[src/rtl/pc_tx_pkg.sv]
// Shared definitions for the PC-link word transmitter: FSM encodings, UART constants, parity helper.
// The PARITY encoding is only reached when PC_WORD_TX_PARITY_EN is defined.
package pc_tx_pkg;

    typedef enum logic [2:0] {
        ST_IDLE   = 3'd0,
        ST_LOAD   = 3'd1,
        ST_START  = 3'd2,
        ST_DATA   = 3'd3,
        ST_PARITY = 3'd4,
        ST_STOP   = 3'd5,
        ST_NEXT   = 3'd6
    } tx_state_t;

    localparam int   UART_DATA_BITS = 8;
    localparam logic IDLE_LEVEL     = 1'b1;

    function automatic logic even_parity(input logic [7:0] i_byte);
        return ^i_byte;
    endfunction

endpackage

[src/rtl/pc_word_tx_fifo.sv]
// Synchronous word FIFO with occupancy level and a one-cycle overflow pulse.
// Writes while full are dropped even if a pop happens in the same cycle.
module pc_word_tx_fifo #(
    parameter int WIDTH = 32,
    parameter int DEPTH = 16
) (
    input  logic                   i_clock,
    input  logic                   i_reset,
    input  logic [WIDTH-1:0]       i_push_data,
    input  logic                   i_push_valid,
    input  logic                   i_pop,
    output logic [WIDTH-1:0]       o_head,
    output logic                   o_full,
    output logic                   o_empty,
    output logic [$clog2(DEPTH):0] o_level,
    output logic                   o_overflow
);

    localparam int PTR_W = $clog2(DEPTH);

    logic [WIDTH-1:0] r_mem [DEPTH];
    logic [PTR_W-1:0] r_wr_ptr;
    logic [PTR_W-1:0] r_rd_ptr;
    logic [PTR_W:0]   r_level;
    logic             r_overflow;
    logic             w_push;
    logic             w_pop;

    assign o_full     = (r_level == (PTR_W+1)'(DEPTH));
    assign o_empty    = (r_level == {(PTR_W+1){1'b0}});
    assign w_push     = i_push_valid && !o_full;
    assign w_pop      = i_pop && !o_empty;
    assign o_head     = r_mem[r_rd_ptr];
    assign o_level    = r_level;
    assign o_overflow = r_overflow;

    // Storage array; contents need no reset because the level gates every read.
    always_ff @(posedge i_clock) begin
        if (w_push) begin
            r_mem[r_wr_ptr] <= i_push_data;
        end
    end

    // Pointers (wrap naturally at the power-of-2 depth), level and overflow flag.
    always_ff @(posedge i_clock or posedge i_reset) begin
        if (i_reset) begin
            r_wr_ptr   <= {PTR_W{1'b0}};
            r_rd_ptr   <= {PTR_W{1'b0}};
            r_level    <= {(PTR_W+1){1'b0}};
            r_overflow <= 1'b0;
        end else begin
            r_overflow <= i_push_valid && o_full;
            if (w_push) begin
                r_wr_ptr <= r_wr_ptr + 1'b1;
            end
            if (w_pop) begin
                r_rd_ptr <= r_rd_ptr + 1'b1;
            end
            case ({w_push, w_pop})
                2'b10:   r_level <= r_level + 1'b1;
                2'b01:   r_level <= r_level - 1'b1;
                default: r_level <= r_level;
            endcase
        end
    end

endmodule

[src/rtl/pc_word_tx.sv]
// Word-to-UART transmitter: FIFO-buffered N-byte words framed as 8N1/8N2 bytes on a registered TX line.
// Define PC_WORD_TX_PARITY_EN to insert an even-parity bit between the data bits and the stop bit(s).
module pc_word_tx #(
    parameter int WORD_BYTES   = 4,
    parameter int FIFO_DEPTH   = 16,
    parameter int CLKS_PER_BIT = 435,
    parameter int STOP_BITS    = 1
) (
    input  logic                        i_clock,
    input  logic                        i_reset,
    input  logic [8*WORD_BYTES-1:0]     i_word_data,
    input  logic                        i_word_valid,
    input  logic                        i_msb_first,
    output logic                        o_word_ready,
    output logic                        o_overflow,
    output logic [$clog2(FIFO_DEPTH):0] o_fifo_level,
    output logic                        o_tx_busy,
    output logic                        o_UART_TX
);

    import pc_tx_pkg::*;

    localparam int WORD_W    = 8 * WORD_BYTES;
    localparam int BIT_CNT_W = $clog2(CLKS_PER_BIT);

    tx_state_t                   r_state;
    tx_state_t                   w_next_state;
    logic [BIT_CNT_W-1:0]        r_bit_cnt;
    logic [2:0]                  r_bit_idx;
    logic [3:0]                  r_byte_idx;
    logic [WORD_W-1:0]           r_word;
    logic [7:0]                  r_byte;
    logic                        r_msb_first;
    logic                        r_line;
    logic                        w_line_next;
    logic                        w_pop;
    logic                        w_bit_end;
    logic                        w_timing;
    logic [3:0]                  w_sel;
    logic [7:0]                  w_sel_byte;
    logic [WORD_W-1:0]           w_head;
    logic                        w_full;
    logic                        w_empty;
    logic [$clog2(FIFO_DEPTH):0] w_level;

    pc_word_tx_fifo #(
        .WIDTH (WORD_W),
        .DEPTH (FIFO_DEPTH)
    ) u_fifo (
        .i_clock      (i_clock),
        .i_reset      (i_reset),
        .i_push_data  (i_word_data),
        .i_push_valid (i_word_valid),
        .i_pop        (w_pop),
        .o_head       (w_head),
        .o_full       (w_full),
        .o_empty      (w_empty),
        .o_level      (w_level),
        .o_overflow   (o_overflow)
    );

    assign o_word_ready = !w_full;
    assign o_fifo_level = w_level;
    assign o_tx_busy    = (r_state != ST_IDLE) || (|w_level);
    assign o_UART_TX    = r_line;

    assign w_bit_end = (r_bit_cnt == BIT_CNT_W'(CLKS_PER_BIT - 1));
    assign w_timing  = (r_state == ST_START) || (r_state == ST_DATA) ||
                       (r_state == ST_PARITY) || (r_state == ST_STOP);
    assign w_sel     = r_msb_first ? (4'(WORD_BYTES - 1) - r_byte_idx) : r_byte_idx;

    // Byte selector over the latched word.
    always_comb begin
        w_sel_byte = 8'h00;
        for (int b = 0; b < WORD_BYTES; b++) begin
            w_sel_byte = (w_sel == 4'(b)) ? r_word[8*b +: 8] : w_sel_byte;
        end
    end

    // FSM state register.
    always_ff @(posedge i_clock or posedge i_reset) begin
        if (i_reset) begin
            r_state <= ST_IDLE;
        end else begin
            r_state <= w_next_state;
        end
    end

    // Next-state, FIFO pop and next line level.
    always_comb begin
        w_next_state = r_state;
        w_pop        = 1'b0;
        w_line_next  = IDLE_LEVEL;
        case (r_state)
            ST_IDLE: begin
                if (!w_empty) begin
                    w_pop        = 1'b1;
                    w_next_state = ST_LOAD;
                end else begin
                    w_next_state = ST_IDLE;
                end
            end
            ST_LOAD: begin
                w_next_state = ST_START;
            end
            ST_START: begin
                w_line_next  = 1'b0;
                w_next_state = w_bit_end ? ST_DATA : ST_START;
            end
            ST_DATA: begin
                w_line_next = r_byte[r_bit_idx];
                if (w_bit_end && (r_bit_idx == 3'(UART_DATA_BITS - 1))) begin
`ifdef PC_WORD_TX_PARITY_EN
                    w_next_state = ST_PARITY;
`else
                    w_next_state = ST_STOP;
`endif
                end else begin
                    w_next_state = ST_DATA;
                end
            end
`ifdef PC_WORD_TX_PARITY_EN
            ST_PARITY: begin
                w_line_next  = even_parity(r_byte);
                w_next_state = w_bit_end ? ST_STOP : ST_PARITY;
            end
`endif
            ST_STOP: begin
                w_line_next = 1'b1;
                if (w_bit_end && (r_bit_idx == 3'(STOP_BITS - 1))) begin
                    w_next_state = ST_NEXT;
                end else begin
                    w_next_state = ST_STOP;
                end
            end
            ST_NEXT: begin
                if (r_byte_idx != 4'(WORD_BYTES - 1)) begin
                    w_next_state = ST_LOAD;
                end else if (!w_empty) begin
                    w_pop        = 1'b1;
                    w_next_state = ST_LOAD;
                end else begin
                    w_next_state = ST_IDLE;
                end
            end
            default: begin
                w_next_state = ST_IDLE;
            end
        endcase
    end

    // Datapath: bit timer, bit/byte indices, latched word/byte and the registered line.
    always_ff @(posedge i_clock or posedge i_reset) begin
        if (i_reset) begin
            r_bit_cnt   <= {BIT_CNT_W{1'b0}};
            r_bit_idx   <= 3'd0;
            r_byte_idx  <= 4'd0;
            r_word      <= {WORD_W{1'b0}};
            r_byte      <= 8'h00;
            r_msb_first <= 1'b0;
            r_line      <= IDLE_LEVEL;
        end else begin
            r_line    <= w_line_next;
            r_bit_cnt <= (w_timing && !w_bit_end) ? r_bit_cnt + 1'b1 : {BIT_CNT_W{1'b0}};
            // The index counts data bits in DATA and stop bits in STOP; it restarts on every state change.
            if (r_state != w_next_state) begin
                r_bit_idx <= 3'd0;
            end else if (w_bit_end && ((r_state == ST_DATA) || (r_state == ST_STOP))) begin
                r_bit_idx <= r_bit_idx + 3'd1;
            end else begin
                r_bit_idx <= r_bit_idx;
            end
            if (w_pop) begin
                r_word      <= w_head;
                r_msb_first <= i_msb_first;
                r_byte_idx  <= 4'd0;
            end else if (r_state == ST_NEXT) begin
                r_byte_idx <= r_byte_idx + 4'd1;
            end else begin
                r_byte_idx <= r_byte_idx;
            end
            r_byte <= (r_state == ST_LOAD) ? w_sel_byte : r_byte;
        end
    end

endmodule

[config.mk]
export PLATFORM = asap7
export DESIGN_NAME = pc_word_tx
export DESIGN_NICKNAME = d
export VERILOG_FILES = /design/src/rtl/pc_tx_pkg.sv /design/src/rtl/pc_word_tx_fifo.sv /design/src/rtl/pc_word_tx.sv
export SDC_FILE = /design/constraint.sdc
export NUM_CORES = 1
export LEC_CHECK = 0
export BUFFER_PORTS_ARGS = -buffer_cell BUFx2_ASAP7_75t_R
export CAP_MARGIN = 30
export CORE_MARGIN = 1.5
export CORE_UTILIZATION = 63
export CORNER = TC
export DETAILED_ROUTE_END_ITERATION = 8
export PLACE_DENSITY = 0.82
export SYNTH_ARGS = -nofsm -noshare
export SYNTH_HDL_FRONTEND = slang
export SYNTH_SLANG_ARGS = --single-unit
[constraint.sdc]
# times in ps, capacitances in fF
create_clock -name i_clock -period 460 [get_ports i_clock]
set_input_delay 92 -clock i_clock [delete_from_list [all_inputs] [get_ports i_clock]]
set_output_delay 92 -clock i_clock [all_outputs]
set_load 1 [all_outputs]
==> results of run 1 <==
==> logic make-up (layout without fill, tap and decap cells) <==
logic type,count (synthesis),after routing
other,1,75
AND/OR/NAND/NOR,941,941
buffers and inverters,540,435
adder cells (fa/ha/maj),1,1
flip-flops,587,587
XOR/XNOR,17,17
AO/OA/AOI/OAI,946,946
==> routing by layer <==
layer | GRT usage | part of all wire | vias to the layer above
M1 | - | - | 9997
M2 | 0.294 | 0.36 | 14522
M3 | 0.249 | 0.50 | 1802
M4 | 0.0202 | 0.12 | 132
M5 | 0.0126 | 0.016 | 4
M6 | 0 | 0.00037 | 0
M7 | 0 | 0 | -
==> worst paths after layout <==
kind,startpoint,to,slack [ps],cells after the start
setup / recovery,u_fifo.o_level[2],u_fifo.o_level[4],60,9
hold / removal,i_word_valid,u_fifo.o_overflow,6,2
setup reg to reg,u_fifo.o_level[2],u_fifo.o_level[4],60,9
hold reg to reg,r_word[9],r_word[9],60,1
max in group asynchronous,i_reset,r_word[28],328,4
min in group asynchronous,i_reset,u_fifo.o_overflow,15,3
==> worst max-delay path: stages, from the launching register on <==
cell and delay [ps]:
DFFASRHQNx1 80, AND4x1 64, AO21x2 52, NAND3x1 22, INVx1 21, FAx1 35
OR4x1 45, INVx1 10, AO32x1 28, XNOR2x2 25
==> sequential cells by signal (all words and copies together), names as in the netlist <==
signal / count
u_fifo.o_overflow: 1
r_byte: 8
r_msb_first: 1
r_byte_idx: 4
o_UART_TX: 1
r_bit_idx: 3
r_bit_cnt: 9
u_fifo.r_rd_ptr: 4
u_fifo.r_mem: 512
u_fifo.r_wr_ptr: 4
r_word: 32
r_state: 3
u_fifo.o_level: 5
==> where the power goes <==
part / switching [mW] / internal [mW]
Combinational: 0.831 / 1.17
Sequential: 0.540 / 2.75
Clock: 0.529 / 0.548
Total: 1.90 / 4.47
==> cells in the mapped netlist (2+ instances only) <==
cell type	number	area, um2
AOI21x1	47	5.48
OA21x2	206	21.0
BUFx6f	21	3.06
AO21x1	351	30.7
XNOR2x2	13	2.08
AND5x1	6	0.700
AND2x2	31	2.71
NAND2x1	478	41.8
AO32x1	10	1.17
DFFASRHQNx1	75	28.4
OAI22x1	16	2.33
OR3x1	35	3.06
AO33x2	4	0.583
BUFx4f	6	0.700
AOI221x1	8	1.63
OA31x2	10	2.19
BUFx2	198	14.4
XOR2x2	4	0.642
OR2x2	7	0.612
OR4x1	8	0.816
OAI21x1	5	0.583
BUFx12f	6	1.57
OA211x2	240	28.0
AO31x2	2	0.467
OR5x1	9	1.05
DFFHQNx1	512	149
BUFx3	36	3.15
AND4x1	42	4.29
AND3x1	25	2.19
INVx1	272	11.9
OA33x2	44	6.42
NOR2x1	296	25.9
==> per-stage QoR <==
| step | power, mW | setup WS, ps | util | std cells | hold WS [ps] |
|---|---|---|---|---|---|
| global route | 6.54 | 49.6 | 0.657 | 3233 | 0.0479 |
| CTS | 6.36 | 64.8 | 0.657 | 3233 | 1.70 |
| floorplan | 5.15 | 81.2 | - | 3107 | 58.8 |
| detailed placement | 5.32 | 66.4 | 0.636 | 3175 | 60.9 |
| finish | 6.37 | 60.4 | 0.657 | 3233 | 5.88 |
| global placement | 5.27 | 76.9 | 0.636 | 3175 | 60.2 |
==> cell type report <==
class / instances / area share
clock buffers: 46 / 0.0287
flip-flops and latches: 587 / 0.433
clock inverters: 11 / 0.00330
multi-input cells: 1905 / 0.457
repair buffers: 105 / 0.0242
inverters: 273 / 0.0293
well taps: 231 / 0.0164
tie cells: 75 / 0.00799
==> repair_timing <==
item,in CTS,in global routing
endpoints found under the hold margin,12,0
setup buffers,0,0
hold buffers,1,0
setup endpoints to repair,0,0
==> cell usage in the layout, fill, tap and decap left out, drive strengths merged, types with 42 or more instances in the layout <==
cell type,count
OA33,44
AO21,352
INV,283
OA211,240
DFFHQN,512
AOI21,47
BUF,151
AND4,42
TIEHI,75
NOR2,296
NAND2,479
DFFASRHQN,75
OA21,206
==> summary.md, run 1 <==
| Metric | Value |
|---|---|
| Outcome | `finished clean` |
| Area Growth Syn to Fin | `2.54%` |
| M3 WL post-DR | `4040 um` |
| Dpl hpwl | `4890 um` |
| DRT Wirelength | `8130 um` |
| Diodes inserted | `0` |
| Slew Viols, Final | `0` |
| CP Max Fanout | `12` |
| Final worst path period share | `0.869` |
| Die height | `28.2 um` |
| Worst Setup Start Kind | `register` |
| Nets@finish | `3015` |
| Syn_area_per_cell | `0.132 um2` |
| Min-delay worst type | `input pin to register` |
| CTS H-tree depth | `1` |
| M2 wire length | `2940 um` |
| WP data arrival | `488 ps` |
| Leakage | `341 nW` |
| Design area | `411 um2` |
| VDD IR max | `5000 uV` |
| TritonCTS clock tree | `built` |
| Area of the mapped netlist | `400 um2` |
| Worst skew pair latency | `104 ps` |
| Site row count | `92` |
| Max-cap violations | `0` |
| Simple-gate share of the synthesized area | `0.209` |
| Clk root buf | `BUFx8` |
| Initial core utilization | `0.641` |
| Clk buf depth | `3` |
| Asr flop ratio synth | `0.128` |
| Unique cell type count in the Yosys netlist | `42` |
| XOR/XNOR Fraction of Synth Area | `0.00681` |
| Aggregate global routing overflow | `0` |
| Compound-gate portion of the synthesized area | `0.252` |
| Shortest period the worst path allows | `400 ps` |
| Worst Tran Pin Value | `164 ps` |
| Worst Skew | `12.5 ps` |
| All-layer global routing usage | `0.119` |
| Via Count | `26.5k` |
| YS warnings | `1` |
| Wirelength per Cell | `2.51 um` |
| DR WL M4 | `1010 um` |
| Mapped Cells | `3033` |
| Setup crit end kind | `register` |
| Initial DRC count | `830` |
| Clock transition at the registers of the reported paths | `17 ps` |
| GP Congestion | `0.565` |
| Post-synthesis register bit count | `587` |
| Top FF cell, synth | `DFFHQNx1` |
| RSZ-0062 raised after global routing | `false` |
| Hold Fails Final Rpt | `0` |
| Antenna-violating nets left | `0` |
| Vias per cell | `8.18` |
| Vias in the first global route | `23.3k` |
| Sequential cell area | `178 um2` |
| Rel. slew slack | `0.489` |
| Multi-input logic area | `188 um2` |
| Largest net degree at the start of global routing | `110` |
| Placeable Area | `625 um2` |
| Resize count post-CTS | `0` |
| Filler cell count | `2976` |
| Setup TNS Final | `0 ps` |
| First-pass GRT wire length | `12500 um` |
| Critical path required time | `548 ps` |
| FMAX | `2500 MHz` |
| Drc violations | `0` |
| PortBufs | `44` |
| # clock sinks | `587` |
| Register area share after synthesis | `0.444` |
| TritonCTS buffer count | `31` |
| Ports | `45` |
| Crit Path Category | `register to register` |
| DR pass1 iterations | `6` |
| Pwr/cell area | `15500 nW/um2` |
| Final setup vio count | `0` |
| Placed instance area | `397 um2` |
| Largest family of logic cells by synthesized area | `compound AO/OA/AOI/OAI gates` |
| Die ar. | `796 um2` |
| Fraction of layout cells with a size suffix above 1 | `0.244` |
| Post-synthesis adder-cell area fraction | `0.000510` |
| Die Span X | `28.2 um` |
No activity file was read; power rests on OpenSTA's default activity.
==> run 2, diff against run 1 <==
- CORE_ASPECT_RATIO: default -> 1.5
==> run 2 against run 1 <==
  * Non-clock buffer count fell by 5
  * Register-to-register slack got worse by 17 ps
  * Sequential power barely moved
  * Largest cell class unchanged
==> summary.md, run 2 (same netlist as run 1, synthesis figures left out) <==
| Metric | Value |
|---|---|
| Commonest non-fill, non-tap cell in the layout | `DFFHQNx1` |
| Hold Fails Final Rpt | `0` |
| Most frequent cells in the layout | `DFFHQNx1, NAND2x1, AO21x1, NOR2x1, INVx1` |
| Nets@finish | `3007` |
| Pwr/cell area | `15600 nW/um2` |
| GP Congestion | `0.594` |
| Reg2Reg Capture Point | `u_fifo.r_mem[11][7]` |
| Shortest period the worst path allows | `417 ps` |
| Outcome | `finished clean` |
| PortBufs | `44` |
| Worst skew pair latency | `103 ps` |
| Initial core utilization | `0.639` |
| Sequential Power Share | `0.515` |
| Antenna-violating nets left | `0` |
| Fraction of layout cells with a size suffix above 1 | `0.241` |
| Area Growth Syn to Fin | `2.44%` |
| WP data arrival | `506 ps` |
| Final worst path period share | `0.906` |
| Min-delay worst type | `input pin to async pin` |
| Top cell by count, worst path | `BUFx6f` |
| Clk network pwr share | `0.173` |
| Final setup vio count | `0` |
| Die ar. | `799 um2` |
| Worst path slowest cell | `DFFASRHQNx1` |
| Worst reg2reg path depth | `7` |
| Rel. slew slack | `0.269` |
| All-layer global routing usage | `0.118` |
| TritonCTS clock tree | `built` |
| FMAX | `2400 MHz` |
| DR WL M4 | `845 um` |
| Setup WS post-layout | `43.1 ps` |
| Critical register-to-register path startpoint | `u_fifo.o_level[2]` |
| Clk root buf | `BUFx8` |
| Worst Setup Start Kind | `register` |
| Initial DRC count | `739` |
| Wirelength per Cell | `2.52 um` |
| Resize count post-CTS | `0` |
| Worst Path Buf+Inv | `2` |
| Max-cap violations | `0` |
| Die Span X | `23.6 um` |
| Biggest register | `u_fifo.r_mem` |
| Setup TNS Final | `0 ps` |
| Slew Viols, Final | `0` |
| M2 wire length | `2720 um` |
| Site row count | `113` |
| Ports | `45` |
| Reg2reg setup slack | `43 ps` |
| Dpl hpwl | `5020 um` |
| Net Sw Power | `1.89 mW` |
| Drc violations | `0` |
| VDD IR max | `6230 uV` |
| Aggregate global routing overflow | `0` |
| TritonCTS buffer count | `28` |
| Post-CTS setup buffers | `0` |
| Crit-path cells | `AND4x1 -> AOI21x1 -> BUFx6f -> AND3x1 -> BUFx6f -> NOR2x1 -> AO21x1` |
| Clock transition at the registers of the reported paths | `19 ps` |
| CP delay by family, top | `simple AND/OR/NAND/NOR gates` |
| Hold Buf Count CTS | `0` |
| Largest stage delay, worst path | `84 ps` |
| M3 WL post-DR | `4340 um` |
| First-pass GRT wire length | `12400 um` |
| Gate power share | `0.312` |
| Die height | `33.9 um` |
| Largest net degree at the start of global routing | `125` |
| Post-Place Setup Slack | `67.2 ps` |
| Placeable Area | `626 um2` |
| Largest regs | `u_fifo.r_mem x512, r_word x32, r_bit_cnt x9` |
| Setup crit end kind | `register` |
| DRT Wirelength | `8110 um` |
| Clk buf depth | `3` |
| # clock sinks | `587` |
| Leakage | `341 nW` |
| Int Power | `4.51 mW` |
| Critical path required time | `549 ps` |
| Worst Skew | `12.4 ps` |
| Worst Tran Pin Value | `234 ps` |
| Largest register FFs | `512` |
| CTS H-tree depth | `1` |
| Via Count | `26.3k` |
| RSZ-0062 raised after global routing | `false` |
| DR pass1 iterations | `4` |
| Vias per cell | `8.16` |
| Sw Share | `0.296` |
| CP Max Fanout | `54` |
| Diodes inserted | `0` |
| Vias in the first global route | `23.7k` |
| Crit Path Category | `register to register` |
[run 2: cell count changes in the layout (fill, tap and decap cells not counted), moves of 2 or more]
cell,change
BUFx10,-6
BUFx24,+6
BUFx3,-6
BUFx6f,+3
BUFx16f,-2
BUFx2,-2
INVx3,-2
INVx5,+2
[run 2: worst max path at each step]
stage | cells after the start | slack (ps) | start | end
after floorplan | 1 | 81 | i_reset | o_UART_TX
after global placement | 9 | 78 | u_fifo.o_level[2] | u_fifo.o_level[4]
after detailed placement | 9 | 67 | u_fifo.o_level[2] | u_fifo.o_level[4]
after CTS | 7 | 57 | u_fifo.o_level[2] | u_fifo.r_mem[8][30]
after global routing | 7 | 37 | u_fifo.o_level[2] | u_fifo.r_mem[11][7]
final | 7 | 43 | u_fifo.o_level[2] | u_fifo.r_mem[11][7]
[run 2: area by class of cell]
class / count / area (um2)
multi-input cells: 1905 / 188
repair buffers: 100 / 9.51
clock inverters: 9 / 0.744
tie cells: 75 / 3.28
fillers: 2999 / 216
well taps: 226 / 6.59
flip-flops and latches: 587 / 178
inverters: 273 / 12.0
clock buffers: 43 / 12.5
[run 2: metrics by stage]
stage	hold slack [ps]	util	area [um2]	power, mW	cells
2_1_floorplan	58.8	-	404	5.15	3107
3_3_place_gp	60.6	0.634	397	5.27	3166
3_5_place_dp	61.2	0.634	397	5.32	3166
4_1_cts	3.52	0.655	410	6.40	3218
5_1_grt	1.48	0.655	410	6.57	3218
6_report	6.35	0.655	410	6.40	3218
[run 2: worst reg2reg max path, stage delays in order (launching register included)]
cell	delay [ps]
DFFASRHQNx1	84
AND4x1	50
AOI21x1	58
BUFx6f	44
AND3x1	41
BUFx6f	52
NOR2x1	50
AO21x1	26
[run 2: per-layer routing]
layer,vias up,GRT usage
M1,9979,-
M4,143,0.0159
M3,1685,0.268
M2,14460,0.259
M7,-,0
M5,2,0.0222
M6,0,0
[run 2: power by group through the flow]
stage / clock, mW / combinational [mW] / sequential, mW
after floorplan: 0 / 1.86 / 3.29
after global placement: 0 / 1.94 / 3.33
after detailed placement: 0 / 1.97 / 3.35
after CTS: 1.11 / 1.99 / 3.30
after global routing: 1.15 / 2.09 / 3.33
final: 1.11 / 2.00 / 3.29
==> run 3, diff against run 2 <==
- CORE_UTILIZATION: 63 -> 29
- PLACE_DENSITY: 0.82 -> default
- RECOVER_POWER: default -> 25
==> run 3 against run 2 <==
  * Design area up 2.2%
  * Die area grew 100%
  * Flip-flop and latch count did not move
  * First-iteration DRC count fell by 16%
  * Power up 2.6%
  * Sequential share of layout area down 0.94 points
  * Core utilization down 35 points
  * Final cell count grew 6.4%
  * Combinational power about the same
  * Via count down 1.6%
==> summary.md, run 3 (same netlist as run 1, synthesis figures left out) <==
| Metric | Value |
|---|---|
| Largest net degree at the start of global routing | `140` |
| # clock sinks | `587` |
| Wirelength per Cell | `2.57 um` |
| Largest regs | `u_fifo.r_mem x512, r_word x32, r_bit_cnt x9` |
| Setup TNS Final | `0 ps` |
| DR WL M4 | `572 um` |
| Antenna-violating nets left | `0` |
| Biggest register | `u_fifo.r_mem` |
| TritonCTS buffer count | `29` |
| Placed Cells incl. Taps | `3369` |
| All-layer global routing usage | `0.0631` |
| PortBufs | `44` |
| FMAX | `2370 MHz` |
| Initial DRC count | `618` |
| Pwr Total | `6.56 mW` |
| GP Congestion | `0.560` |
| Max-cap violations | `0` |
| Worst Skew | `10.8 ps` |
| Worst Setup Start Kind | `register` |
| Dpl hpwl | `5280 um` |
| Reg2reg setup slack | `39 ps` |
| CTS H-tree depth | `1` |
| Drc violations | `0` |
| Placeable Area | `1370 um2` |
| Shortest period the worst path allows | `421 ps` |
| Worst reg2reg path depth | `6` |
| Site row count | `168` |
| Final worst path period share | `0.916` |
| Hold Slack | `21.6 ps` |
| Filler cell count | `6054` |
| Crit Path Category | `register to register` |
| TritonCTS clock tree | `built` |
| M2 wire length | `3580 um` |
| DRT Wirelength | `8810 um` |
| Hold Fails Final Rpt | `0` |
| Diodes inserted | `0` |
| Hold Buf Count CTS | `0` |
| RSZ-0062 raised after global routing | `false` |
| Multi-input logic area | `188 um2` |
| First-pass GRT wire length | `13100 um` |
| Sequential cell area | `178 um2` |
| CP Max Fanout | `34` |
| Post-CTS setup buffers | `0` |
| Largest register FFs | `512` |
| Fraction of layout cells with a size suffix above 1 | `0.242` |
| Initial core utilization | `0.291` |
| WP data arrival | `500 ps` |
| Resize count post-CTS | `0` |
| Outcome | `finished clean` |
| Die Span X | `33.3 um` |
| Critical path required time | `539 ps` |
| Worst Tran Pin Value | `289 ps` |
| Vias in the first global route | `22.5k` |
| Post-Place Setup Slack | `71.0 ps` |
| Final core occ | `0.305` |
| Clk root buf | `BUFx16f` |
| Slew Viols, Final | `0` |
| Worst skew pair latency | `90 ps` |
| Rel. slew slack | `0.0976` |
| Nets@finish | `3016` |
| Die ar. | `1620 um2` |
| Hold Crit Depth | `2` |
| Aggregate global routing overflow | `0` |
| Clk buf depth | `3` |
| Worst Hold Launch | `i_word_valid` |
| Via Count | `25.9k` |
| Ports | `45` |
| Vias per cell | `7.55` |
| Placed instance area | `404 um2` |
| Leakage | `347 nW` |
| Pwr/cell area | `15700 nW/um2` |
| Clock transition at the registers of the reported paths | `17 ps` |
| Area Growth Syn to Fin | `4.71%` |
| Reg2Reg Capture Point | `u_fifo.r_mem[2][2]` |
| Commonest non-fill, non-tap cell in the layout | `DFFHQNx1` |
| Most frequent cells in the layout | `DFFHQNx1, NAND2x1, AO21x1, NOR2x1, INVx1` |
| Final setup vio count | `0` |
| Worst Hold Endpoint | `u_fifo.o_overflow` |
| Min-delay worst type | `input pin to register` |
| Final Non-Filler Cells | `3423` |
| Critical register-to-register path startpoint | `u_fifo.o_level[2]` |
| M3 WL post-DR | `4520 um` |
| VDD IR max | `4810 uV` |
| Die height | `48.5 um` |
| DR pass1 iterations | `4` |
| Design area | `419 um2` |
| Setup crit end kind | `register` |
| Setup WS post-layout | `38.6 ps` |
[run 3: cell types whose count changed in the layout (fill, tap and decap cells not counted), moves of 7 or more]
cell and change:
BUFx24 +23, BUFx2 +16, BUFx16f -23, BUFx3 -7
[run 3: layout make-up]
| cell class | count | area share |
|---|---|---|
| multi-input combinational | 1905 | 0.448 |
| tie | 75 | 0.00783 |
| timing repair buffer | 108 | 0.0238 |
| inverter | 273 | 0.0286 |
| clock inverter | 12 | 0.00261 |
| tap | 421 | 0.0293 |
| sequential | 587 | 0.424 |
| clock buffer | 42 | 0.0363 |
[run 3: metal layers]
metal	GRT usage	vias to the layer above	share of wire
M1	-	9998	-
M2	0.148	14731	0.41
M3	0.137	1028	0.51
M4	0.00934	96	0.065
M5	0.00891	0	0.015
M6	0	0	0
M7	0	-	0
[run 3: where the power goes]
| group | internal [mW] | leakage, nW | switching, mW | total (mW) |
|---|---|---|---|---|
| registers | 2.75 | 131 | 0.528 | 3.28 |
| logic | 1.17 | 190 | 0.817 | 1.98 |
| clock network | 0.754 | 25.8 | 0.542 | 1.30 |
[run 3: critical path: stages (launching register included)]
cell         delay [ps]
DFFASRHQNx1          83
AND4x1               48
AOI21x1              58
AND4x1               49
BUFx2                85
NOR2x1               29
AO21x1               27
[run 3: how the worst max path moves through the flow]
stage	start	endpoint	slack, ps	cells after the start
final	u_fifo.o_level[2]	u_fifo.r_mem[2][2]	39	6
after global routing	u_fifo.o_level[2]	u_fifo.o_level[4]	28	9
after global placement	u_fifo.o_level[2]	u_fifo.o_level[4]	69	9
after floorplan	i_reset	o_UART_TX	81	1
after detailed placement	u_fifo.o_level[2]	u_fifo.o_level[4]	71	9
after CTS	u_fifo.o_level[2]	u_fifo.o_level[4]	66	9
